This design was run with a modified .lib file in place of the original IHP SG13G2 PDK's. Gate delays, capacitances and power were changed (see the excerpt below), so these are not the results of the original IHP SG13G2. The PDK's .lef, .gds and wire RC files are unchanged.

===== config.mk =====
export PLATFORM = ihp-sg13g2
export DESIGN_NAME = id_ex_stage_flat
export DESIGN_NICKNAME = d
export VERILOG_FILES = /design/src/rtl/id_ex_stage_if.sv /design/src/rtl/id_ex_stage.sv /design/src/flat_wrapper.sv
export SDC_FILE = /design/constraint.sdc
export NUM_CORES = 1
export LEC_CHECK = 0
export BUFFER_PORTS_ARGS = -buffer_cell sg13g2_buf_4
export CORE_AREA = 20 20 230 129
export DETAILED_ROUTE_END_ITERATION = 12
export DIE_AREA = 0 0 250 149
export LIB_FILES = /design/modified/sg13g2_stdcell_typ_1p20V_25C.lib
export PLACE_DENSITY = 0.83
export SLEW_MARGIN = 20
export SYNTH_ARGS = -nofsm -noshare
export SYNTH_HDL_FRONTEND = slang
export SYNTH_SLANG_ARGS = --single-unit

===== constraint.sdc =====
create_clock -name clk -period 1.4 [get_ports clk]
set_input_delay 0.28 -clock clk [delete_from_list [all_inputs] [get_ports clk]]
set_output_delay 0.28 -clock clk [all_outputs]
set_load 0.01 [all_outputs]

===== src/rtl/id_ex_stage_if.sv =====
// ID/EX pipeline-register bus: decoded ID fields in, registered EX fields out.
// The master side is the decode stage and the EX consumer; the slave side is id_ex_stage.
interface id_ex_stage_if #(
  parameter int DATA_W     = 32,
  parameter int REG_ADDR_W = 5
);
  logic                  id_valid;
  logic                  id_reg_dst;
  logic                  id_reg_write;
  logic [1:0]            id_alu_op;
  logic                  id_alu_src;
  logic                  id_mem_w;
  logic                  id_mem_r;
  logic                  id_mem_to_reg;
  logic [REG_ADDR_W-1:0] id_rs;
  logic [REG_ADDR_W-1:0] id_rt;
  logic [REG_ADDR_W-1:0] id_rd;
  logic [DATA_W-1:0]     id_rs_data;
  logic [DATA_W-1:0]     id_rt_data;
  logic [DATA_W-1:0]     id_imm;
  logic [5:0]            id_funct;
  logic                  flush;
  logic                  ex_hold;

  logic                  stall;
  logic                  ex_valid;
  logic                  ex_reg_write;
  logic                  ex_alu_src;
  logic                  ex_mem_w;
  logic                  ex_mem_r;
  logic                  ex_mem_to_reg;
  logic [1:0]            ex_alu_op;
  logic [DATA_W-1:0]     ex_rs_data;
  logic [DATA_W-1:0]     ex_rt_data;
  logic [DATA_W-1:0]     ex_imm;
  logic [5:0]            ex_funct;
  logic [REG_ADDR_W-1:0] ex_rs;
  logic [REG_ADDR_W-1:0] ex_rt;
  logic [REG_ADDR_W-1:0] ex_wr_addr;

  modport master (
    output id_valid, id_reg_dst, id_reg_write, id_alu_op, id_alu_src, id_mem_w, id_mem_r,
           id_mem_to_reg, id_rs, id_rt, id_rd, id_rs_data, id_rt_data, id_imm, id_funct,
           flush, ex_hold,
    input  stall, ex_valid, ex_reg_write, ex_alu_src, ex_mem_w, ex_mem_r, ex_mem_to_reg,
           ex_alu_op, ex_rs_data, ex_rt_data, ex_imm, ex_funct, ex_rs, ex_rt, ex_wr_addr
  );

  modport slave (
    input  id_valid, id_reg_dst, id_reg_write, id_alu_op, id_alu_src, id_mem_w, id_mem_r,
           id_mem_to_reg, id_rs, id_rt, id_rd, id_rs_data, id_rt_data, id_imm, id_funct,
           flush, ex_hold,
    output stall, ex_valid, ex_reg_write, ex_alu_src, ex_mem_w, ex_mem_r, ex_mem_to_reg,
           ex_alu_op, ex_rs_data, ex_rt_data, ex_imm, ex_funct, ex_rs, ex_rt, ex_wr_addr
  );
endinterface


===== src/rtl/id_ex_stage.sv =====
// ID/EX pipeline register with load-use hazard detection, bubble insertion, flush and hold.
// Optional macro ID_EX_STALL_CNT_EN adds a saturating 16-bit load-use stall counter output.
module id_ex_stage #(
  parameter int DATA_W     = 32,
  parameter int REG_ADDR_W = 5
) (
  input  logic         clk,
  input  logic         rst_n,
  id_ex_stage_if.slave bus
`ifdef ID_EX_STALL_CNT_EN
  ,
  output logic [15:0]  stall_cnt
`endif
);

  typedef struct packed {
    logic                  valid;
    logic                  reg_write;
    logic                  alu_src;
    logic                  mem_w;
    logic                  mem_r;
    logic                  mem_to_reg;
    logic [1:0]            alu_op;
    logic [DATA_W-1:0]     rs_data;
    logic [DATA_W-1:0]     rt_data;
    logic [DATA_W-1:0]     imm;
    logic [5:0]            funct;
    logic [REG_ADDR_W-1:0] rs;
    logic [REG_ADDR_W-1:0] rt;
    logic [REG_ADDR_W-1:0] wr_addr;
  } ex_t;

  ex_t  ex_q;
  ex_t  ex_d;
  ex_t  captured;
  logic rt_used;
  logic hazard;

  // A load in EX blocks any ID instruction that reads its destination; rt only counts as a
  // source for R-type (reg_dst) and store (mem_w) encodings.
  always_comb begin
    rt_used = bus.id_reg_dst | bus.id_mem_w;
    hazard  = ex_q.valid & ex_q.mem_r & (ex_q.wr_addr != '0) & bus.id_valid &
              ((ex_q.wr_addr == bus.id_rs) | (rt_used & (ex_q.wr_addr == bus.id_rt)));
  end

  assign bus.stall = rst_n & (hazard | bus.ex_hold);

  always_comb begin
    captured            = '0;
    captured.valid      = bus.id_valid;
    captured.reg_write  = bus.id_reg_write & bus.id_valid;
    captured.alu_src    = bus.id_alu_src & bus.id_valid;
    captured.mem_w      = bus.id_mem_w & bus.id_valid;
    captured.mem_r      = bus.id_mem_r & bus.id_valid;
    captured.mem_to_reg = bus.id_mem_to_reg & bus.id_valid;
    captured.alu_op     = bus.id_valid ? bus.id_alu_op : 2'b00;
    captured.rs_data    = bus.id_rs_data;
    captured.rt_data    = bus.id_rt_data;
    captured.imm        = bus.id_imm;
    captured.funct      = bus.id_funct;
    captured.rs         = bus.id_rs;
    captured.rt         = bus.id_rt;
    captured.wr_addr    = bus.id_reg_dst ? bus.id_rd : bus.id_rt;

    ex_d = ex_q;
    if (bus.flush) begin
      ex_d = '0;
    end else if (bus.ex_hold) begin
      ex_d = ex_q;
    end else if (hazard) begin
      ex_d = '0;
    end else begin
      ex_d = captured;
    end
  end

  always_ff @(posedge clk or negedge rst_n) begin
    if (!rst_n) begin
      ex_q <= '0;
    end else begin
      ex_q <= ex_d;
    end
  end

`ifdef ID_EX_STALL_CNT_EN
  // Counts load-use stall edges, including those spent under ex_hold; a flush cancels that edge.
  always_ff @(posedge clk or negedge rst_n) begin
    if (!rst_n) begin
      stall_cnt <= '0;
    end else if (hazard && !bus.flush && (stall_cnt != 16'hFFFF)) begin
      stall_cnt <= stall_cnt + 16'd1;
    end
  end
`endif

  assign bus.ex_valid      = ex_q.valid;
  assign bus.ex_reg_write  = ex_q.reg_write;
  assign bus.ex_alu_src    = ex_q.alu_src;
  assign bus.ex_mem_w      = ex_q.mem_w;
  assign bus.ex_mem_r      = ex_q.mem_r;
  assign bus.ex_mem_to_reg = ex_q.mem_to_reg;
  assign bus.ex_alu_op     = ex_q.alu_op;
  assign bus.ex_rs_data    = ex_q.rs_data;
  assign bus.ex_rt_data    = ex_q.rt_data;
  assign bus.ex_imm        = ex_q.imm;
  assign bus.ex_funct      = ex_q.funct;
  assign bus.ex_rs         = ex_q.rs;
  assign bus.ex_rt         = ex_q.rt;
  assign bus.ex_wr_addr    = ex_q.wr_addr;

endmodule


===== src/flat_wrapper.sv =====
// flat-port wrapper written by rule: the top's interface ports become plain ports
module id_ex_stage_flat 
#(
  parameter int DATA_W     = 32,
  parameter int REG_ADDR_W = 5
)
  (clk, rst_n, bus_id_valid, bus_id_reg_dst, bus_id_reg_write, bus_id_alu_op, bus_id_alu_src, bus_id_mem_w, bus_id_mem_r, bus_id_mem_to_reg, bus_id_rs, bus_id_rt, bus_id_rd, bus_id_rs_data, bus_id_rt_data, bus_id_imm, bus_id_funct, bus_flush, bus_ex_hold, bus_stall, bus_ex_valid, bus_ex_reg_write, bus_ex_alu_src, bus_ex_mem_w, bus_ex_mem_r, bus_ex_mem_to_reg, bus_ex_alu_op, bus_ex_rs_data, bus_ex_rt_data, bus_ex_imm, bus_ex_funct, bus_ex_rs, bus_ex_rt, bus_ex_wr_addr);
  id_ex_stage_if #(.DATA_W(DATA_W), .REG_ADDR_W(REG_ADDR_W)) bus_i ();
  input  logic clk;
  input  logic rst_n;
  input wire logic [$bits(bus_i.id_valid)-1:0] bus_id_valid;
  input wire logic [$bits(bus_i.id_reg_dst)-1:0] bus_id_reg_dst;
  input wire logic [$bits(bus_i.id_reg_write)-1:0] bus_id_reg_write;
  input wire logic [$bits(bus_i.id_alu_op)-1:0] bus_id_alu_op;
  input wire logic [$bits(bus_i.id_alu_src)-1:0] bus_id_alu_src;
  input wire logic [$bits(bus_i.id_mem_w)-1:0] bus_id_mem_w;
  input wire logic [$bits(bus_i.id_mem_r)-1:0] bus_id_mem_r;
  input wire logic [$bits(bus_i.id_mem_to_reg)-1:0] bus_id_mem_to_reg;
  input wire logic [$bits(bus_i.id_rs)-1:0] bus_id_rs;
  input wire logic [$bits(bus_i.id_rt)-1:0] bus_id_rt;
  input wire logic [$bits(bus_i.id_rd)-1:0] bus_id_rd;
  input wire logic [$bits(bus_i.id_rs_data)-1:0] bus_id_rs_data;
  input wire logic [$bits(bus_i.id_rt_data)-1:0] bus_id_rt_data;
  input wire logic [$bits(bus_i.id_imm)-1:0] bus_id_imm;
  input wire logic [$bits(bus_i.id_funct)-1:0] bus_id_funct;
  input wire logic [$bits(bus_i.flush)-1:0] bus_flush;
  input wire logic [$bits(bus_i.ex_hold)-1:0] bus_ex_hold;
  output wire logic [$bits(bus_i.stall)-1:0] bus_stall;
  output wire logic [$bits(bus_i.ex_valid)-1:0] bus_ex_valid;
  output wire logic [$bits(bus_i.ex_reg_write)-1:0] bus_ex_reg_write;
  output wire logic [$bits(bus_i.ex_alu_src)-1:0] bus_ex_alu_src;
  output wire logic [$bits(bus_i.ex_mem_w)-1:0] bus_ex_mem_w;
  output wire logic [$bits(bus_i.ex_mem_r)-1:0] bus_ex_mem_r;
  output wire logic [$bits(bus_i.ex_mem_to_reg)-1:0] bus_ex_mem_to_reg;
  output wire logic [$bits(bus_i.ex_alu_op)-1:0] bus_ex_alu_op;
  output wire logic [$bits(bus_i.ex_rs_data)-1:0] bus_ex_rs_data;
  output wire logic [$bits(bus_i.ex_rt_data)-1:0] bus_ex_rt_data;
  output wire logic [$bits(bus_i.ex_imm)-1:0] bus_ex_imm;
  output wire logic [$bits(bus_i.ex_funct)-1:0] bus_ex_funct;
  output wire logic [$bits(bus_i.ex_rs)-1:0] bus_ex_rs;
  output wire logic [$bits(bus_i.ex_rt)-1:0] bus_ex_rt;
  output wire logic [$bits(bus_i.ex_wr_addr)-1:0] bus_ex_wr_addr;
  assign bus_i.id_valid = bus_id_valid;
  assign bus_i.id_reg_dst = bus_id_reg_dst;
  assign bus_i.id_reg_write = bus_id_reg_write;
  assign bus_i.id_alu_op = bus_id_alu_op;
  assign bus_i.id_alu_src = bus_id_alu_src;
  assign bus_i.id_mem_w = bus_id_mem_w;
  assign bus_i.id_mem_r = bus_id_mem_r;
  assign bus_i.id_mem_to_reg = bus_id_mem_to_reg;
  assign bus_i.id_rs = bus_id_rs;
  assign bus_i.id_rt = bus_id_rt;
  assign bus_i.id_rd = bus_id_rd;
  assign bus_i.id_rs_data = bus_id_rs_data;
  assign bus_i.id_rt_data = bus_id_rt_data;
  assign bus_i.id_imm = bus_id_imm;
  assign bus_i.id_funct = bus_id_funct;
  assign bus_i.flush = bus_flush;
  assign bus_i.ex_hold = bus_ex_hold;
  assign bus_stall = bus_i.stall;
  assign bus_ex_valid = bus_i.ex_valid;
  assign bus_ex_reg_write = bus_i.ex_reg_write;
  assign bus_ex_alu_src = bus_i.ex_alu_src;
  assign bus_ex_mem_w = bus_i.ex_mem_w;
  assign bus_ex_mem_r = bus_i.ex_mem_r;
  assign bus_ex_mem_to_reg = bus_i.ex_mem_to_reg;
  assign bus_ex_alu_op = bus_i.ex_alu_op;
  assign bus_ex_rs_data = bus_i.ex_rs_data;
  assign bus_ex_rt_data = bus_i.ex_rt_data;
  assign bus_ex_imm = bus_i.ex_imm;
  assign bus_ex_funct = bus_i.ex_funct;
  assign bus_ex_rs = bus_i.ex_rs;
  assign bus_ex_rt = bus_i.ex_rt;
  assign bus_ex_wr_addr = bus_i.ex_wr_addr;
  id_ex_stage #(.DATA_W(DATA_W), .REG_ADDR_W(REG_ADDR_W)) u_core (.clk(clk), .rst_n(rst_n), .bus(bus_i));
endmodule

===== ihp-sg13g2_excerpts/config.mk =====
# From ihp-sg13g2/config.mk (excerpt)
# The design's config.mk overrides what is set with ?=.
export DONT_USE_CELLS += \
sg13g2_lgcp_1 \
sg13g2_sighold \
sg13g2_slgcp_1 \
sg13g2_dfrbp_2
export IO_PLACER_V ?= Metal2
export IO_PLACER_H ?= Metal3
export MIN_ROUTING_LAYER    ?= Metal2
export MAX_ROUTING_LAYER    ?= Metal5

===== ihp-sg13g2_excerpts/tech.lef =====
# From ihp-sg13g2/lef/sg13g2_tech.lef (excerpt)
LAYER Metal1
  TYPE ROUTING ;
  DIRECTION HORIZONTAL ;
  PITCH 0.42 ;
  WIDTH 0.16 ;
END Metal1
LAYER Metal2
  TYPE ROUTING ;
  DIRECTION VERTICAL ;
  PITCH 0.48 ;
  WIDTH 0.20 ;
END Metal2
LAYER Metal3
  TYPE ROUTING ;
  DIRECTION HORIZONTAL ;
  PITCH 0.42 ;
  WIDTH 0.20 ;
END Metal3
LAYER Metal4
  TYPE ROUTING ;
  DIRECTION VERTICAL ;
  PITCH 0.48 ;
  WIDTH 0.20 ;
END Metal4
LAYER Metal5
  TYPE ROUTING ;
  DIRECTION HORIZONTAL ;
  PITCH 0.42 ;
  WIDTH 0.20 ;
END Metal5
# From ihp-sg13g2/lef/sg13g2_stdcell.lef (excerpt)
SITE CoreSite
  CLASS CORE ;
  SIZE 0.48 BY 3.78 ;
END CoreSite

===== ihp-sg13g2_excerpts/setRC.tcl =====
# From ihp-sg13g2/setRC.tcl (excerpt)
# Resistance in kohm and capacitance in pF, per um of wire. Final timing uses extracted values instead.
set_layer_rc -layer Metal2 -resistance 2.53519E-03 -capacitance 1.69121E-04
set_layer_rc -layer Metal3 -resistance 1.54329E-03 -capacitance 1.82832E-04
set_layer_rc -layer Metal4 -resistance 6.31424E-04 -capacitance 1.66454E-04
set_layer_rc -layer Metal5 -resistance 6.84051E-04 -capacitance 8.57431E-05
set_wire_rc -signal -resistance 2.07259E-03 -capacitance 1.73072E-04
set_wire_rc -clock -resistance 2.48603E-03 -capacitance 1.44812E-04

===== ihp-sg13g2_excerpts/modified/cells.lib =====
/* Modified .lib (not the original IHP SG13G2 values) */
/* Excerpt of the modified library that the flow read. Cells: for some kinds of gate, the type with
   the most instances after synthesis (run 1). It also covers part of the worst setup path after
   layout (run 1). Delay tables are given for some arcs of that path, cut to the rows and columns
   near its slews and loads. Of an arc's conditions, only those that set its delay on the path are
   kept. Further tables are examples, with their first few index points only. Everything else is
   left out. */
/* /design/modified/sg13g2_stdcell_typ_1p20V_25C.lib (modified) */
library (sg13g2_stdcell_typ_1p20V_25C) {
  delay_model : table_lookup;
  capacitive_load_unit (1,pf);
  leakage_power_unit : "1pW";
  time_unit : "1ns";
  voltage_unit : "1V";
  nom_voltage : 1.2;
  power_lut_template (POWER_7x7ds1) {
    variable_1 : input_transition_time;
    variable_2 : total_output_net_capacitance;
  }
  lu_table_template (TIMING_DELAY_7x7ds1) {
    variable_1 : input_net_transition;
    variable_2 : total_output_net_capacitance;
  }
  power_lut_template (passive_POWER_7x1ds1) {
    variable_1 : input_transition_time;
  }
  cell (sg13g2_a22oi_1) {
    area : 10.8486;
    cell_leakage_power : 251.346;
    pin (Y) {
      direction : "output";
      function : "!((A1*A2)+(B1*B2))";
      timing () {
        related_pin : "A2";
        timing_sense : negative_unate;
        timing_type : combinational;
        when : "(A1 * B1)";
        cell_fall (TIMING_DELAY_7x7ds1) {
          index_1 ("0.0186, 0.0966, 0.174");
          index_2 ("0.001, 0.0234");
          values ( \
            "0.0749926, 0.222196", \
            "0.121785, 0.28006", \
            "0.153619, 0.330683" \
          );
        }
      }
    }
    pin (A1) {
      direction : "input";
      capacitance : 0.00242082;
      rise_capacitance : 0.00240284;
      fall_capacitance : 0.00243879;
    }
    pin (A2) {
      direction : "input";
      capacitance : 0.00241464;
      rise_capacitance : 0.00245471;
      fall_capacitance : 0.00237458;
    }
    pin (B1) {
      direction : "input";
      capacitance : 0.00236954;
      rise_capacitance : 0.00247654;
      fall_capacitance : 0.00226255;
    }
    pin (B2) {
      direction : "input";
      capacitance : 0.002352;
      rise_capacitance : 0.00240146;
      fall_capacitance : 0.00230256;
    }
  }
  cell (sg13g2_and2_1) {
    area : 9.072;
    cell_leakage_power : 253.202;
    pin (X) {
      direction : "output";
      function : "(A*B)";
    }
    pin (A) {
      direction : "input";
      capacitance : 0.00203405;
      rise_capacitance : 0.0020355;
      fall_capacitance : 0.00203259;
    }
    pin (B) {
      direction : "input";
      capacitance : 0.0020289;
      rise_capacitance : 0.0020716;
      fall_capacitance : 0.00198619;
    }
  }
  cell (sg13g2_and2_2) {
    area : 10.8864;
    pin (X) {
      direction : "output";
      function : "(A*B)";
      timing () {
        related_pin : "A";
        timing_sense : positive_unate;
        timing_type : combinational;
        cell_rise (TIMING_DELAY_7x7ds1) {
          index_1 ("0.0966, 0.174, 0.3294");
          index_2 ("0.001, 0.0468, 0.078");
          values ( \
            "0.116073, 0.193168, 0.236296", \
            "0.141578, 0.220538, 0.263774", \
            "0.1788, 0.261523, 0.304307" \
          );
        }
      }
    }
    pin (A) {
      direction : "input";
      capacitance : 0.00203091;
      rise_capacitance : 0.00203411;
      fall_capacitance : 0.0020277;
    }
    pin (B) {
      direction : "input";
      capacitance : 0.00204258;
      rise_capacitance : 0.00208913;
      fall_capacitance : 0.00199602;
    }
  }
  cell (sg13g2_buf_1) {
    area : 7.2576;
    cell_leakage_power : 144.515;
    pin (X) {
      direction : "output";
      function : "A";
    }
    pin (A) {
      direction : "input";
      capacitance : 0.00167491;
      rise_capacitance : 0.00169662;
      fall_capacitance : 0.0016532;
    }
  }
  cell (sg13g2_buf_2) {
    area : 9.072;
    pin (X) {
      direction : "output";
      function : "A";
      timing () {
        related_pin : "A";
        timing_sense : positive_unate;
        timing_type : combinational;
        cell_fall (TIMING_DELAY_7x7ds1) {
          index_1 ("0.0966, 0.174");
          index_2 ("0.001, 0.0468");
          values ( \
            "0.0973287, 0.160149", \
            "0.121182, 0.185907" \
          );
        }
      }
    }
    pin (A) {
      direction : "input";
      capacitance : 0.00193825;
      rise_capacitance : 0.00197062;
      fall_capacitance : 0.00190588;
    }
  }
  cell (sg13g2_dfrbpq_1) {
    area : 48.9888;
    cell_leakage_power : 495.201;
    pin (Q) {
      direction : "output";
      function : "IQ";
    }
    pin (CLK) {
      direction : "input";
      capacitance : 0.00216035;
      rise_capacitance : 0.00231609;
      fall_capacitance : 0.00197865;
      internal_power () {
        rise_power (passive_POWER_7x1ds1) {
          index_1 ("0.0186, 0.0966, 0.174");
          values ( \
            "0.0140294, 0.0135388, 0.0135724" \
          );
        }
      }
    }
    pin (D) {
      direction : "input";
      capacitance : 0.0011073;
      rise_capacitance : 0.00109943;
      fall_capacitance : 0.00111518;
    }
    pin (RESET_B) {
      direction : "input";
      capacitance : 0.00396759;
      rise_capacitance : 0.00397534;
      fall_capacitance : 0.00396114;
    }
    ff (IQ,IQN) {
      clear : "RESET_B'";
      clocked_on : "CLK";
      next_state : "D";
    }
  }
  cell (sg13g2_dfrbpq_2) {
    area : 50.8032;
    pin (Q) {
      direction : "output";
      function : "IQ";
      timing () {
        related_pin : "CLK";
        timing_sense : non_unate;
        timing_type : rising_edge;
        cell_fall (TIMING_DELAY_7x7ds1) {
          index_1 ("0.0186, 0.0966");
          index_2 ("0.001, 0.0468");
          values ( \
            "0.220171, 0.302503", \
            "0.269772, 0.35201" \
          );
        }
      }
    }
    pin (CLK) {
      direction : "input";
      capacitance : 0.00216767;
      rise_capacitance : 0.00232367;
      fall_capacitance : 0.00198565;
    }
    pin (D) {
      direction : "input";
      capacitance : 0.00111016;
      rise_capacitance : 0.0011024;
      fall_capacitance : 0.00111793;
    }
    pin (RESET_B) {
      direction : "input";
      capacitance : 0.00400196;
      rise_capacitance : 0.00401004;
      fall_capacitance : 0.00399523;
    }
    ff (IQ,IQN) {
      clear : "RESET_B'";
      clocked_on : "CLK";
      next_state : "D";
    }
  }
  cell (sg13g2_inv_1) {
    area : 5.4432;
    cell_leakage_power : 69.3035;
    pin (Y) {
      direction : "output";
      function : "!(A)";
      timing () {
        related_pin : "A";
        timing_sense : negative_unate;
        timing_type : combinational;
        cell_rise (TIMING_DELAY_7x7ds1) {
          index_1 ("0.0186, 0.0966");
          index_2 ("0.001, 0.0234, 0.039");
          values ( \
            "0.0261172, 0.107819, 0.162734", \
            "0.0505884, 0.161771, 0.218874" \
          );
        }
      }
    }
    pin (A) {
      direction : "input";
      capacitance : 0.00215059;
      rise_capacitance : 0.0021894;
      fall_capacitance : 0.00211178;
    }
  }
  cell (sg13g2_mux2_1) {
    area : 18.144;
    cell_leakage_power : 381.825;
    pin (X) {
      direction : "output";
      function : "(!S*A0)+(S*A1)";
      timing () {
        related_pin : "A0";
        timing_sense : positive_unate;
        timing_type : combinational;
        cell_rise (TIMING_DELAY_7x7ds1) {
          index_1 ("0.0186, 0.0966");
          index_2 ("0.001, 0.0234");
          values ( \
            "0.0847611, 0.160528", \
            "0.122863, 0.198986" \
          );
        }
      }
    }
    pin (A0) {
      direction : "input";
      capacitance : 0.00261372;
      rise_capacitance : 0.00265363;
      fall_capacitance : 0.0025738;
    }
    pin (A1) {
      direction : "input";
      capacitance : 0.00271153;
      rise_capacitance : 0.00275129;
      fall_capacitance : 0.00267178;
    }
    pin (S) {
      direction : "input";
      capacitance : 0.00474729;
      rise_capacitance : 0.00479079;
      fall_capacitance : 0.00470379;
    }
  }
  cell (sg13g2_nand2_1) {
    area : 7.2576;
    cell_leakage_power : 76.3709;
    pin (Y) {
      direction : "output";
      function : "!(A*B)";
      timing () {
        related_pin : "A";
        timing_sense : negative_unate;
        timing_type : combinational;
        cell_rise (TIMING_DELAY_7x7ds1) {
          index_1 ("0.0186, 0.0966");
          index_2 ("0.001, 0.0234, 0.039");
          values ( \
            "0.0199918, 0.0764371, 0.114484", \
            "0.0384609, 0.113971, 0.153376" \
          );
        }
      }
      internal_power () {
        related_pin : "B";
        rise_power (POWER_7x7ds1) {
          index_1 ("0.0186, 0.0966, 0.174");
          index_2 ("0.001, 0.0234, 0.039");
          values ( \
            "0.00193733, 0.00208386, 0.00205935", \
            "0.00178582, 0.00194866, 0.00195382", \
            "0.00190137, 0.00188742, 0.00192427" \
          );
        }
      }
    }
    pin (A) {
      direction : "input";
      capacitance : 0.00271277;
      rise_capacitance : 0.00275198;
      fall_capacitance : 0.00267357;
    }
    pin (B) {
      direction : "input";
      capacitance : 0.00279943;
      rise_capacitance : 0.00291027;
      fall_capacitance : 0.00268859;
    }
  }
  cell (sg13g2_nor2_1) {
    area : 7.2576;
    cell_leakage_power : 106.142;
    pin (Y) {
      direction : "output";
      function : "!(A+B)";
    }
    pin (A) {
      direction : "input";
      capacitance : 0.00273661;
      rise_capacitance : 0.00271096;
      fall_capacitance : 0.00276226;
    }
    pin (B) {
      direction : "input";
      capacitance : 0.00262715;
      rise_capacitance : 0.00269349;
      fall_capacitance : 0.00256081;
    }
  }
  cell (sg13g2_nor4_2) {
    area : 21.7728;
    pin (Y) {
      direction : "output";
      function : "!(A+B+C+D)";
      timing () {
        related_pin : "B";
        timing_sense : negative_unate;
        timing_type : combinational;
        cell_rise (TIMING_DELAY_7x7ds1) {
          index_1 ("0.0186, 0.0966");
          index_2 ("0.001, 0.0468");
          values ( \
            "0.10321, 0.369773", \
            "0.127819, 0.395671" \
          );
        }
      }
    }
    pin (A) {
      direction : "input";
      capacitance : 0.00518299;
      rise_capacitance : 0.00512312;
      fall_capacitance : 0.00524286;
    }
    pin (B) {
      direction : "input";
      capacitance : 0.00514544;
      rise_capacitance : 0.00512983;
      fall_capacitance : 0.00516105;
    }
    pin (C) {
      direction : "input";
      capacitance : 0.00510485;
      rise_capacitance : 0.00513014;
      fall_capacitance : 0.00507957;
    }
    pin (D) {
      direction : "input";
      capacitance : 0.00498057;
      rise_capacitance : 0.00514681;
      fall_capacitance : 0.00481433;
    }
  }
  cell (sg13g2_o21ai_1) {
    area : 9.072;
    cell_leakage_power : 193.759;
    pin (Y) {
      direction : "output";
      function : "!((A1+A2)*B1)";
      timing () {
        related_pin : "A2";
        timing_sense : negative_unate;
        timing_type : combinational;
        cell_rise (TIMING_DELAY_7x7ds1) {
          index_1 ("0.0186, 0.0966, 0.174");
          index_2 ("0.001, 0.0234, 0.039");
          values ( \
            "0.0941589, 0.348346, 0.521215", \
            "0.141515, 0.405707, 0.579143", \
            "0.174753, 0.46174, 0.635881" \
          );
        }
      }
      internal_power () {
        related_pin : "B1";
        rise_power (POWER_7x7ds1) {
          index_1 ("0.0186, 0.0966");
          index_2 ("0.001, 0.0234, 0.039");
          values ( \
            "0.00146722, 0.00191215, 0.00190555", \
            "0.00133435, 0.00170767, 0.00174143" \
          );
        }
      }
    }
    pin (A1) {
      direction : "input";
      capacitance : 0.00276467;
      rise_capacitance : 0.00284063;
      fall_capacitance : 0.00268871;
    }
    pin (A2) {
      direction : "input";
      capacitance : 0.00273929;
      rise_capacitance : 0.00289258;
      fall_capacitance : 0.002586;
    }
    pin (B1) {
      direction : "input";
      capacitance : 0.0026319;
      rise_capacitance : 0.00270569;
      fall_capacitance : 0.0025581;
    }
  }
  cell (sg13g2_xor2_1) {
    area : 14.5152;
    cell_leakage_power : 266.136;
    pin (X) {
      direction : "output";
      function : "(A^B)";
      timing () {
        related_pin : "B";
        timing_sense : positive_unate;
        timing_type : combinational;
        when : "!A";
        cell_fall (TIMING_DELAY_7x7ds1) {
          index_1 ("0.0186, 0.0966");
          index_2 ("0.001, 0.0234, 0.039");
          values ( \
            "0.100396, 0.175926, 0.219563", \
            "0.139101, 0.216422, 0.260432" \
          );
        }
      }
    }
    pin (A) {
      direction : "input";
      capacitance : 0.00586018;
      rise_capacitance : 0.00592992;
      fall_capacitance : 0.00579042;
    }
    pin (B) {
      direction : "input";
      capacitance : 0.00523832;
      rise_capacitance : 0.00532111;
      fall_capacitance : 0.00515554;
    }
  }
}

The following results are with the modified .lib, not the original.
; ---- Word-level counts from Yosys, hierarchy flattened
; Index checks and enable logic that the tools add are counted.
[totals]
register_bits = 125
input_bits = 130
output_inout_bits = 126
elab_cells = 37
[classes]
n_eq_ne = 3
mux = 5
bitwise = 14
reduce_logical = 1
[op_table]
columns = operator, count
row1 = 125-bit two-way mux, 3
row2 = 1-bit bitwise AND, 11
row3 = 5-bit == test, 2
row4 = 5-bit two-way mux, 1
row5 = 5-bit nonzero test, 1
row6 = 1-bit OR, 3
row7 = 2-bit two-way mux, 1
row8 = "2-bit inequality test, second input constant", 1

; ---- Depth between registers and ports, before layout
; Gate-level depths: netlist (run 1).
[logic_depth]
word_depth = 7
depth_mapped = 9
mapped_depth_nobuf = 5

; ---- Worst setup path before layout (run 1)
; Ideal clock, no wire load.
[synth_path]
kind = flip-flop to flip-flop
from = reg u_core.ex_q (netlist bit u_core.bus.ex_wr_addr[2])
to = reg u_core.ex_q (netlist bit u_core.bus.ex_imm[10])
setup_ps = 167
arrival_time_ps = 1196
required_time_ps = 1233
path_slack_ps = 37
stages_incl_launch_ff = 10
path_buffers = 4
period_less_slack_ps = 1363
cell_sequence = dfrbpq_1 buf_8 xor2_1 nor4_2 a22oi_1 nor2_1 buf_8 buf_16 buf_16 o21ai_1
[synth_via]
elab_chain_len = 7
elab_cells_between_ends = 11
classes_between = eq/ne (2) / mux (3) / bitwise (5) / reduce/logical (1)
[synth_lines]
columns = element, line
row1 = start: declaration, id_ex_stage.sv:33  ; ex_t ex_q;
row2 = start signal: assignment, id_ex_stage.sv:80  ; ex_q <= '0;
row3 = start signal: assignment, id_ex_stage.sv:82  ; ex_q <= ex_d;
row4 = 5-bit == test / 5-bit nonzero test (equally long branches), "id_ex_stage.sv:44, id_ex_stage.sv:43"
row5 = 1-bit bitwise AND (on tied branches), "id_ex_stage.sv:44, id_ex_stage.sv:43"
row6 = 1-bit OR / 1-bit bitwise AND (equally long branches), "id_ex_stage.sv:44, id_ex_stage.sv:43"
row7 = 1-bit bitwise AND *, id_ex_stage.sv:43  ; hazard = ex_q.valid & ex_q.mem_r & (ex_q.wr_addr != '0) & bus.id_valid &
row8 = 125-bit two-way mux *, id_ex_stage.sv:71  ; end else if (hazard) begin
row9 = 125-bit two-way mux *, id_ex_stage.sv:69  ; end else if (bus.ex_hold) begin
row10 = 125-bit two-way mux *, id_ex_stage.sv:67  ; if (bus.flush) begin
; Mark *: on every way between the ends. The rest lies on a longest branch, timed or not. The select of a mux whose other input is x is not followed.
; A chain may end at the register's enable or synchronous reset.

; ---- Worst setup path in the final report (run 1)
[layout_path]
from = reg u_core.ex_q (netlist bit u_core.bus.ex_wr_addr[1])
to = out bus_stall
[layout_via]
elab_chain_len = 6
elab_cells_between_ends = 10
classes_between = eq/ne (2) / bitwise (7) / reduce/logical (1)
[layout_lines]
columns = element, line
row1 = 5-bit == test / 5-bit nonzero test (equally long branches), "id_ex_stage.sv:44, id_ex_stage.sv:43"
row2 = 1-bit bitwise AND (on tied branches), "id_ex_stage.sv:44, id_ex_stage.sv:43"
row3 = 1-bit OR / 1-bit bitwise AND (equally long branches), "id_ex_stage.sv:44, id_ex_stage.sv:43"
row4 = 1-bit bitwise AND *, id_ex_stage.sv:43
row5 = 1-bit OR *, id_ex_stage.sv:47  ; assign bus.stall = rst_n & (hazard | bus.ex_hold);
row6 = 1-bit bitwise AND *, id_ex_stage.sv:47
row7 = end: declaration, flat_wrapper.sv:28  ; output wire logic [$bits(bus_i.stall)-1:0] bus_stall;
; Mark *: on every way between the ends. The rest lies on a longest branch, timed or not.

; ---- Use of the excerpt's cells after synthesis (run 1)
[synth_cells_by_type]
columns = cell_type, count, total_area_um2
row1 = o21ai_1, 126, 1143.1
row2 = nand2_1, 126, 914.5
row3 = dfrbpq_1, 125, 6123.6
row4 = buf_1, 40, 290.3
row5 = xor2_1, 10, 145.2
row6 = inv_1, 8, 43.5
row7 = nor2_1, 6, 43.5
row8 = mux2_1, 5, 90.7
row9 = buf_2, 3, 27.2
row10 = nor4_2, 1, 21.8
row11 = a22oi_1, 1, 10.8
row12 = and2_1, 1, 9.1
row13 = other types (8), 140, 2010.4
row14 = all cells, 592, 10873.7

; ---- Slew, load and delay along the final worst setup path (run 1)
; Extracted parasitics: loads include the wires, and delays are computed at the effective capacitance, not at the whole load.
[layout_path_start]
kind = flip-flop to output port
launch_clk_at_ns = 0.3194
[layout_path_arcs]
columns = cell_type, pins, edge_in_out, wire_delay_in_ns, input_slew_ns, output_load_pF, cell_delay_ns, t_out_ns
row1 = dfrbpq_2, CLK to Q, rise to fall, 0.0000, 0.0221, 0.0212, 0.2586, 0.5780
row2 = xor2_1, B to X, fall to fall, 0.0003, 0.0595, 0.0068, 0.1406, 0.7189
row3 = nor4_2, B to Y, fall to rise, 0.0000, 0.0819, 0.0051, 0.1469, 0.8659
row4 = a22oi_1, A2 to Y, rise to fall, 0.0000, 0.1098, 0.0080, 0.1780, 1.0439
row5 = buf_2, A to X, fall to fall, 0.0001, 0.1305, 0.0085, 0.1182, 1.1622
row6 = o21ai_1, A2 to Y, fall to rise, 0.0001, 0.0298, 0.0045, 0.1414, 1.3036
row7 = and2_2, A to X, rise to rise, 0.0000, 0.1568, 0.0158, 0.1611, 1.4648
row8 = buf_8, A to X, rise to rise, 0.0004, 0.0515, 0.0135, 0.0767, 1.5419
[layout_path_end]
arrival_time_ns = 1.5421
required_time_ns = 1.1200
path_slack_ns = -0.4221

The following results are with the modified .lib, not the original.
==> results of run 1 <==
## worst reg2reg max path: stages, from the launching register on
cell	delay, ns
dfrbpq_1	0.25
buf_2	0.11
xor2_1	0.16
nor2_1	0.06
a22oi_1	0.17
buf_1	0.13
buf_8	0.08
nor2_2	0.04
buf_2	0.09
buf_8	0.09
buf_16	0.08
buf_16	0.07
o21ai_1	0.21
## worst max-delay path by stage
stage / end / slack [ns] / depth (start not counted)
global placement: u_core.bus.ex_rt_data[5] / -0.19 / 9
finish: bus_stall / -0.42 / 7
floorplan: u_core.bus.ex_imm[10] / 0.04 / 9
detailed placement: u_core.bus.ex_rt_data[5] / -0.26 / 9
global route: bus_stall / -0.52 / 7
CTS: bus_stall / -0.41 / 7
## repair_timing
| item | in CTS | in global routing |
|---|---|---|
| setup buffers | 7 | 18 |
| resized for setup | 11 | 117 |
| setup endpoints to repair | 124 | 126 |
| pin swaps | 8 | 117 |
| hold endpoints to repair | 0 | 0 |
## Yosys cell counts (all sizes together)
| cell type | count |
|---|---|
| nor4 | 2 |
| and2 | 1 |
| nand4 | 1 |
| mux2 | 5 |
| nand3 | 1 |
| a22oi | 1 |
| xor2 | 10 |
| nand2 | 126 |
| inv | 8 |
| o21ai | 126 |
| nor3 | 2 |
| dfrbpq | 125 |
| nand3b | 117 |
| nand2b | 1 |
| buf | 60 |
| nor2 | 6 |
## report_power, final
group / internal [mW] / switching (mW) / total (mW)
Sequential: 6.44 / 0.0829 / 6.52
Clock: 4.82 / 1.17 / 5.99
Combinational: 0.706 / 0.401 / 1.11
Total: 12.0 / 1.66 / 13.6
## logic make-up after synthesis
kind of cell              Yosys count  synth area share [%]
and+or+nand+nor                   257                  23.3
buffers and inverters              68                  7.61
AOI/OAI and AO/OA                 127                  10.6
muxes                               5                 0.834
DFF                               125                  56.3
xor gates and xnor gates           10                  1.33
## routing by layer
metal / vias up / track usage [%]
Metal1: 2950 / -
Metal2: 2956 / 27.3
Metal3: 207 / 18.7
Metal4: 0 / 0.0241
Metal5: - / 0
## stage by stage
step           setup TNS (ns)  instance area (um2)  worst slack [ns]  instances
3_5_place_dp           -22.98                14900            -0.257        929
5_1_grt                -37.48                17900            -0.524       1002
4_1_cts                -36.72                16500            -0.408        988
6_report               -24.46                17900            -0.422       1002
2_1_floorplan               0                10900            0.0368        592
3_3_place_gp           -16.93                14900            -0.194        929
## final cells by class
type	count	area (um2)	area share (%)
clock buffers	49	1500	8.40
repair buffers	418	6270	35.0
multi-input cells	399	3940	22.0
inverters	8	43.5	0.243
flip-flops and latches	125	6130	34.2
clock inverters	3	16.3	0.0912
==> impl_metrics.ini, run 1 <==
[route]
route.metal4.wl_um = 1160
vias_per_cell = 6.10
ant_nets = 0
drtIter0Drc = 375
route.vias.total = 6113
finalWirelength_um = 35400
metal3_length_um = 15400
detail_route.drc_violations = 0
drt_pre_antenna_iters = 4
route.top_layer_used = Metal4
drt-metal2-wl_um = 18900
post_drt_wl_per_cell_um = 35.3

[pwr]
peakVddDrop_mv = 18.6
powerDensity_nw_per_um2 = 761
total_leakage_power_nw = 547
p_total_mw = 13.6

[setup_path]
slack_of_the_worst_reg_to_reg_path_ns = -0.35
timing.critical_path.to_type = output pin
path_class = flip-flop to output pin
critical_path_arrival_ns = 1.54
buf_inv_stages_crit_path = 2
r2r_cells = 12
crit_path_cell_chain = xor2_1 > nor4_2 > a22oi_1 > buf_2 > o21ai_1 > and2_2 > buf_8
critical_path.max_fanout = 3
crit_path_top_delay_cell = dfrbpq_2
crit_start = u_core.bus.ex_wr_addr[1]
critical_path_data_required_time_ns = 1.12
worst_r2r_startpoint = u_core.bus.ex_wr_addr[4]
slowest_delay_ns = 0.26
critPathLaunchType = flip-flop
critPathTopFamily = compound AO/OA/AOI/OAI gates
reg2reg_to = u_core.bus.ex_imm[19]

[clock_tree]
cts_num_sinks = 125
insertion_delay_ns = 0.33
tritoncts = built
clockBufferDepth = 3
root_buffer = buf_8
ctsHtreeMaxLevel = 5
ctsHoldBuffers = 0
clkTransAtPathRegs_ns = 0.02
cts_made_buffers = 49

[sta]
timing.final.max_slew_violations = 0
finalClockSkew_ns = 0.00647
period_share_pct = 130
min_period_ns = 1.82
highest_clock_rate_ghz = 0.549
rsz0062_at_grt = yes
report.final.hold_viol_count = 0
whs_ns = 0.176
slew_headroom_pct = 90.6
tightestPinTransition_ns = 0.235
max_fanout_violation_count = 1
number_of_failing_setup_endpoints_in_the_final_timing_report = 126
post-route-worst-setup-slack_ns = -0.422

[layout]
finish.utilization_pct = 80.6
fillerInstances = 744
n_antenna_cell = 0
area.growth.synth_to_final_pct = 64.6
post_route_cells_drive_above_1_share_pct = 37.7
layout_commonest_cell = buf_4
nets = 1131
most-common-layout-cells = buf_4, o21ai_1, nand2_1

[global_routing]
grt_overflow_total = 0
aggregate_global_route_resource_usage_pct = 11.3
pin_count_of_the_biggest_net_entering_global_routing = 17
initial_antenna_violation_count = 0
first_global_vias = 6128
global_route_wire_length_before_repair_um = 47200

[synthesis]
ys_seq_area_share_pct = 56.3
syn-num-nets = 722
ys_seq_elements = 125
ys_top_cells_by_area = dfrbpq_1, nand3b_1, o21ai_1
ys_warn_count = 1
netlist-cell-type-count = 20
synth.cell_area_um2 = 10900
postSynthAreaPerCell_um2 = 18.4
yosys.area.top_type = dfrbpq_1
synthCells = 592
yosysTopAreaCellShare_pct = 56.3

[placed_design]
gp_congestion = 0.598
place.port_buffers = 255
post-dp-hpwl_um = 26000

[worst_hold_path]
worst_case_hold_path_end_point = u_core.bus.ex_rt_data[26]
hold_class = input port to flip-flop
hold-path-cell-count = 3
min_from = bus_id_rt_data[26]

[flow_run]
max_capacitance_violation_count = 0

[floorplan]
area_of_the_die_um2 = 37300
initial_core_util_pct = 49.0
die_width_um = 250
design.portCount = 256
tap-cell-count = 0
std_cell_core_area_um2 = 22200
die_y_um = 149
core.rowCount = 28

[outcome]
status = complete, but fails checks
failed_checks = fanout limit, setup timing
No activity file was read; power rests on OpenSTA's default activity.
==> run 2, diff against run 1 <==
--- a/config.mk
+++ b/config.mk
@@ -6,9 +6,11 @@
 export NUM_CORES = 1
 export LEC_CHECK = 0
 export BUFFER_PORTS_ARGS = -buffer_cell sg13g2_buf_4
-export CORE_AREA = 20 20 230 129
+export CELL_PAD_IN_SITES_DETAIL_PLACEMENT = 0
+export CELL_PAD_IN_SITES_GLOBAL_PLACEMENT = 1
+export CORE_AREA = 20 20 258 143
 export DETAILED_ROUTE_END_ITERATION = 12
-export DIE_AREA = 0 0 250 149
+export DIE_AREA = 0 0 278 163
 export LIB_FILES = /design/modified/sg13g2_stdcell_typ_1p20V_25C.lib
 export PLACE_DENSITY = 0.83
 export SLEW_MARGIN = 20
The following results are with the modified .lib, not the original.
==> run 2 against run 1 <==
Against the previous run: the flow still finishes with violations (fanout limit, setup timing); maximum frequency increased by 0.78%; setup slack improved by 0.014 ns; combinational power about the same; via count down 5.0%; critical path type unchanged.
==> impl_metrics.ini, run 2 (same netlist as run 1, synthesis figures left out) <==
[floorplan]
std_cell_core_area_um2 = 27800
tap-cell-count = 0
area_of_the_die_um2 = 45300
design.portCount = 256
core.rowCount = 31
die_width_um = 278
initial_core_util_pct = 39.1
die_y_um = 163

[sta]
period_share_pct = 129
number_of_failing_setup_endpoints_in_the_final_timing_report = 125
post-route-worst-setup-slack_ns = -0.408
rsz0062_at_grt = yes
tightestPinTransition_ns = 0.232
max_fanout_violation_count = 1
min_period_ns = 1.81
timing.final.max_slew_violations = 0
finalClockSkew_ns = 0.00557
slew_headroom_pct = 90.7
highest_clock_rate_ghz = 0.553
report.final.hold_viol_count = 0
whs_ns = 0.170
tns_setup_ns = -32.81

[route]
detail_route.drc_violations = 0
route.metal4.wl_um = 804
route.vias.total = 5806
post_drt_wl_per_cell_um = 31.1
drt_pre_antenna_iters = 4
ant_nets = 0
drt-metal2-wl_um = 19700
finalWirelength_um = 31100
metal3_length_um = 10500
vias_per_cell = 5.82
drtIter0Drc = 330

[setup_path]
worst_r2r_startpoint = u_core.bus.ex_wr_addr[4]
timing.critical_path.to_type = output pin
critPathTopFamily = compound AO/OA/AOI/OAI gates
buf_inv_stages_crit_path = 2
slowest_delay_ns = 0.25
slack_of_the_worst_reg_to_reg_path_ns = -0.34
crit_path_top_delay_cell = dfrbpq_2
critical_path_data_required_time_ns = 1.12
path_class = flip-flop to output pin
reg2reg_to = u_core.bus.ex_funct[3]
critPathLaunchType = flip-flop
r2r_cells = 13
crit_path_cell_chain = xor2_1 > nor4_2 > a22oi_1 > buf_1 > o21ai_1 > and2_1 > buf_8
critical_path_arrival_ns = 1.53
critical_path.max_fanout = 4

[global_routing]
first_global_vias = 5929
initial_antenna_violation_count = 0
pin_count_of_the_biggest_net_entering_global_routing = 17
global_route_wire_length_before_repair_um = 45600
aggregate_global_route_resource_usage_pct = 8.91
grt_overflow_total = 0

[flow_run]
max_capacitance_violation_count = 0

[outcome]
status = complete, but fails checks
failed_checks = fanout limit, setup timing

[placed_design]
gp_congestion = 0.487
post-dp-hpwl_um = 25400
place.port_buffers = 255
preCtsSetupSlack_ns = -0.237

[clock_tree]
clockBufferDepth = 3
ctsHtreeMaxLevel = 5
cts_made_buffers = 49
tritoncts = built
clkTransAtPathRegs_ns = 0.02
insertion_delay_ns = 0.32
root_buffer = buf_8
ctsHoldBuffers = 0
cts_num_sinks = 125

[layout]
fillerInstances = 1401
layout_commonest_cell = buf_4
n_antenna_cell = 0
ff_latch_area_um2 = 6130
post_route_cells_drive_above_1_share_pct = 36.6
most-common-layout-cells = buf_4, o21ai_1, nand2_1
multiInputGateArea_um2 = 3930
area.growth.synth_to_final_pct = 56.4
nets = 1127

[worst_hold_path]
worst_case_hold_path_end_point = u_core.bus.ex_rt_data[8]
hold-path-cell-count = 3
min_from = bus_id_rt_data[8]
hold_class = input port to flip-flop

[pwr]
peakVddDrop_mv = 35.6
total_leakage_power_nw = 829
powerDensity_nw_per_um2 = 796
-- run 2: cell count changes in the layout (fill, tap and decap cells not counted), sizes merged --
| cell | before | now |
|---|---|---|
| buf | 467 | 463 |
-- run 2: how the worst max path moves through the flow --
| stage | startpoint | end | depth (start not counted) |
|---|---|---|---|
| floorplan | u_core.bus.ex_wr_addr[2] | u_core.bus.ex_imm[10] | 9 |
| global placement | bus_id_rt[2] | u_core.bus.ex_rs_data[26] | 9 |
| detailed placement | bus_id_rt[2] | u_core.bus.ex_rs_data[17] | 9 |
| CTS | u_core.bus.ex_wr_addr[2] | bus_stall | 7 |
| global route | u_core.bus.ex_wr_addr[2] | bus_stall | 7 |
| finish | u_core.bus.ex_wr_addr[0] | bus_stall | 7 |
-- run 2: final cells by class --
type / count / area share, %
flip-flops and latches: 125 / 36.1
inverters: 8 / 0.256
repair buffers: 414 / 31.6
multi-input cells: 399 / 23.1
clock inverters: 3 / 0.0960
clock buffers: 49 / 8.85
-- run 2: repair_timing --
item / CTS / global route
resized for setup: 63 / 0
setup buffers: 41 / 1
endpoints found under the setup margin: 123 / 126
cloned: 0 / 0
pin swaps: 75 / 16
-- run 2: metal layers --
metal   share of wire, %  track usage, %  up-vias
Metal1                 -               -     2937
Metal2                63            26.4     2751
Metal3                34            11.1      118
Metal4               2.6               0        0
Metal5                 0               0        -
-- run 2: power by group --
| group | switching [mW] | internal [mW] |
|---|---|---|
| logic | 0.380 | 0.710 |
| registers | 0.0677 | 6.44 |
| clock network | 1.12 | 4.82 |
| total | 1.57 | 12.0 |
-- run 2: per-stage QoR --
| stage | total power, mW | std cells | util (%) | instance area, um2 |
|---|---|---|---|---|
| 6_report | 13.5 | 998 | 61.1 | 17000 |
| 5_1_grt | 13.8 | 998 | 61.1 | 17000 |
| 4_1_cts | 13.6 | 997 | 61.0 | 17000 |
| 3_5_place_dp | 7.62 | 937 | 53.7 | 14900 |
| 3_3_place_gp | 7.60 | 937 | 53.7 | 14900 |
| 2_1_floorplan | 6.84 | 592 | - | 10900 |
-- run 2: worst register-to-register path: cells and delay by family (launching register included) --
family / cells / stage delay (ns)
buffers and inverters: 8 / 0.70
AOI/OAI and AO/OA: 2 / 0.35
DFF: 1 / 0.26
xor gates and xnor gates: 1 / 0.14
and+or+nand+nor: 2 / 0.09
==> run 3, diff against run 2 <==
--- a/config.mk
+++ b/config.mk
@@ -6,11 +6,9 @@
 export NUM_CORES = 1
 export LEC_CHECK = 0
 export BUFFER_PORTS_ARGS = -buffer_cell sg13g2_buf_4
-export CELL_PAD_IN_SITES_DETAIL_PLACEMENT = 0
-export CELL_PAD_IN_SITES_GLOBAL_PLACEMENT = 1
-export CORE_AREA = 20 20 258 143
+export CORE_AREA = 25 25 235 134
 export DETAILED_ROUTE_END_ITERATION = 12
-export DIE_AREA = 0 0 278 163
+export DIE_AREA = 0 0 260 159
 export LIB_FILES = /design/modified/sg13g2_stdcell_typ_1p20V_25C.lib
 export PLACE_DENSITY = 0.83
 export SLEW_MARGIN = 20
The following results are with the modified .lib, not the original.
==> run 3 against run 2 <==
Against the previous run: the run still ends with fanout limit, setup timing unresolved; maximum frequency is 2.3% lower; register-to-register slack better by 0.11 ns; clock power is 0.7% higher; flip-flop and latch count stayed put; clock skew is 0.0036 ns higher; critical path type unchanged.
==> impl_metrics.ini, run 3 (same netlist as run 1, synthesis figures left out) <==
[floorplan]
core.rowCount = 28
area_of_the_die_um2 = 41300
die_y_um = 159
tap-cell-count = 0
die_width_um = 260
design.portCount = 256
initial_core_util_pct = 49.1
std_cell_core_area_um2 = 22200

[setup_path]
buf_inv_stages_crit_path = 2
slowest_delay_ns = 0.27
critical_path_data_required_time_ns = 1.12
path_class = flip-flop to output pin
critical_path.max_fanout = 3
crit_path_cell_chain = xor2_1 > nor4_2 > a22oi_1 > buf_2 > o21ai_1 > and2_1 > buf_8
crit_path_top_delay_cell = dfrbpq_2
timing.critical_path.to_type = output pin
critPathTopFamily = compound AO/OA/AOI/OAI gates
critical_path_arrival_ns = 1.57
critPathLaunchType = flip-flop
slack_of_the_worst_reg_to_reg_path_ns = -0.23

[clock_tree]
tritoncts = built
insertion_delay_ns = 0.33
clkTransAtPathRegs_ns = 0.02
cts_num_sinks = 125
clockBufferDepth = 3
root_buffer = buf_8
ctsHtreeMaxLevel = 5
cts_made_buffers = 49

[layout]
n_antenna_cell = 0
layout.cells.non_filler = 991
ff_latch_area_um2 = 6130
multiInputGateArea_um2 = 3940
post_route_cells_drive_above_1_share_pct = 35.8
finish.utilization_pct = 75.5
most-common-layout-cells = buf_4, o21ai_1, nand2_1
final_area_um2 = 16700
nets = 1120
area.growth.synth_to_final_pct = 53.7
fillerInstances = 875
layout_commonest_cell = buf_4

[global_routing]
grt_overflow_total = 0
global_route_wire_length_before_repair_um = 50500
first_global_vias = 6269
initial_antenna_violation_count = 0
pin_count_of_the_biggest_net_entering_global_routing = 17
aggregate_global_route_resource_usage_pct = 10.8

[sta]
whs_ns = 0.168
report.final.hold_viol_count = 0
number_of_failing_setup_endpoints_in_the_final_timing_report = 123
tightestPinTransition_ns = 0.278
rsz0062_at_grt = yes
highest_clock_rate_ghz = 0.541
timing.final.max_slew_violations = 0
finalClockSkew_ns = 0.00917
max_fanout_violation_count = 1
post-route-worst-setup-slack_ns = -0.450
slew_headroom_pct = 88.9
period_share_pct = 132
min_period_ns = 1.85

[route]
route.vias.total = 6018
drt_pre_antenna_iters = 5
vias_per_cell = 6.07
post_drt_wl_per_cell_um = 35.0
finalWirelength_um = 34700
detail_route.drc_violations = 0
drtIter0Drc = 408
ant_nets = 0

[pwr]
p_total_mw = 13.6
powerDensity_nw_per_um2 = 813
peakVddDrop_mv = 14.1
total_leakage_power_nw = 547

[outcome]
failed_checks = fanout limit, setup timing
status = complete, but fails checks

[placed_design]
gp_congestion = 0.601
post-place-cells = 929
place.port_buffers = 255
placement.cell_area_um2 = 14900
post-dp-hpwl_um = 27200

[worst_hold_path]
hold_class = input port to flip-flop

[flow_run]
max_capacitance_violation_count = 0
-- run 3: changes by cell type in the layout (fill, tap and decap cells not counted), sizes merged --
cell | previous run | this run
buf | 463 | 456
-- run 3: repair_timing --
action                                  CTS  global route
hold buffers                              0             0
setup buffers                            12             4
endpoints found under the setup margin  126           126
resized for setup                        35             7
pin swaps                                45            15
-- run 3: path summary, 6_finish.rpt --
check | from | to | depth (start not counted)
worst max-delay path | u_core.bus.ex_wr_addr[1] | bus_stall | 7
worst min-delay path | bus_id_rt_data[17] | u_core.bus.ex_rt_data[17] | 3
worst max register to register | u_core.bus.ex_wr_addr[1] | u_core.bus.ex_rs[2] | 10
worst min register to register | u_core.bus.ex_imm[30] | u_core.bus.ex_imm[30] | 2
max in group asynchronous | rst_n | u_core.bus.ex_rt_data[9] | 4
min in group asynchronous | rst_n | u_core.bus.ex_mem_w | 1
-- run 3: tightest hold or removal path, cell delays in order --
cell      delay [ns]
buf_4           0.06
nand3b_1        0.03
o21ai_1         0.07
-- run 3: cell type report --
| class | count | share of cell area, % |
|---|---|---|
| repair buffers | 407 | 30.4 |
| multi-input cells | 399 | 23.6 |
| clock inverters | 3 | 0.0977 |
| clock buffers | 49 | 9.00 |
| inverters | 8 | 0.261 |
| flip-flops and latches | 125 | 36.7 |
-- run 3: layer usage --
metal	part of all wire (%)	global-route usage (%)	wire length [um]
Metal2	52	26.7	18000
Metal3	45	17.5	15700
Metal4	2.7	0	934
Metal5	0.0087	0	3
-- run 3: power by group --
part	internal, mW	switching (mW)	total [mW]
combinational	0.696	0.394	1.09
sequential	6.44	0.0792	6.52
clock	4.82	1.16	5.98
-- run 3: per-stage QoR --
stage	setup TNS [ns]	setup WS (ns)
floorplan	0	0.0368
global placement	-19.47	-0.220
detailed placement	-18.58	-0.225
CTS	-40.51	-0.443
global route	-24.66	-0.521
finish	-14.30	-0.450
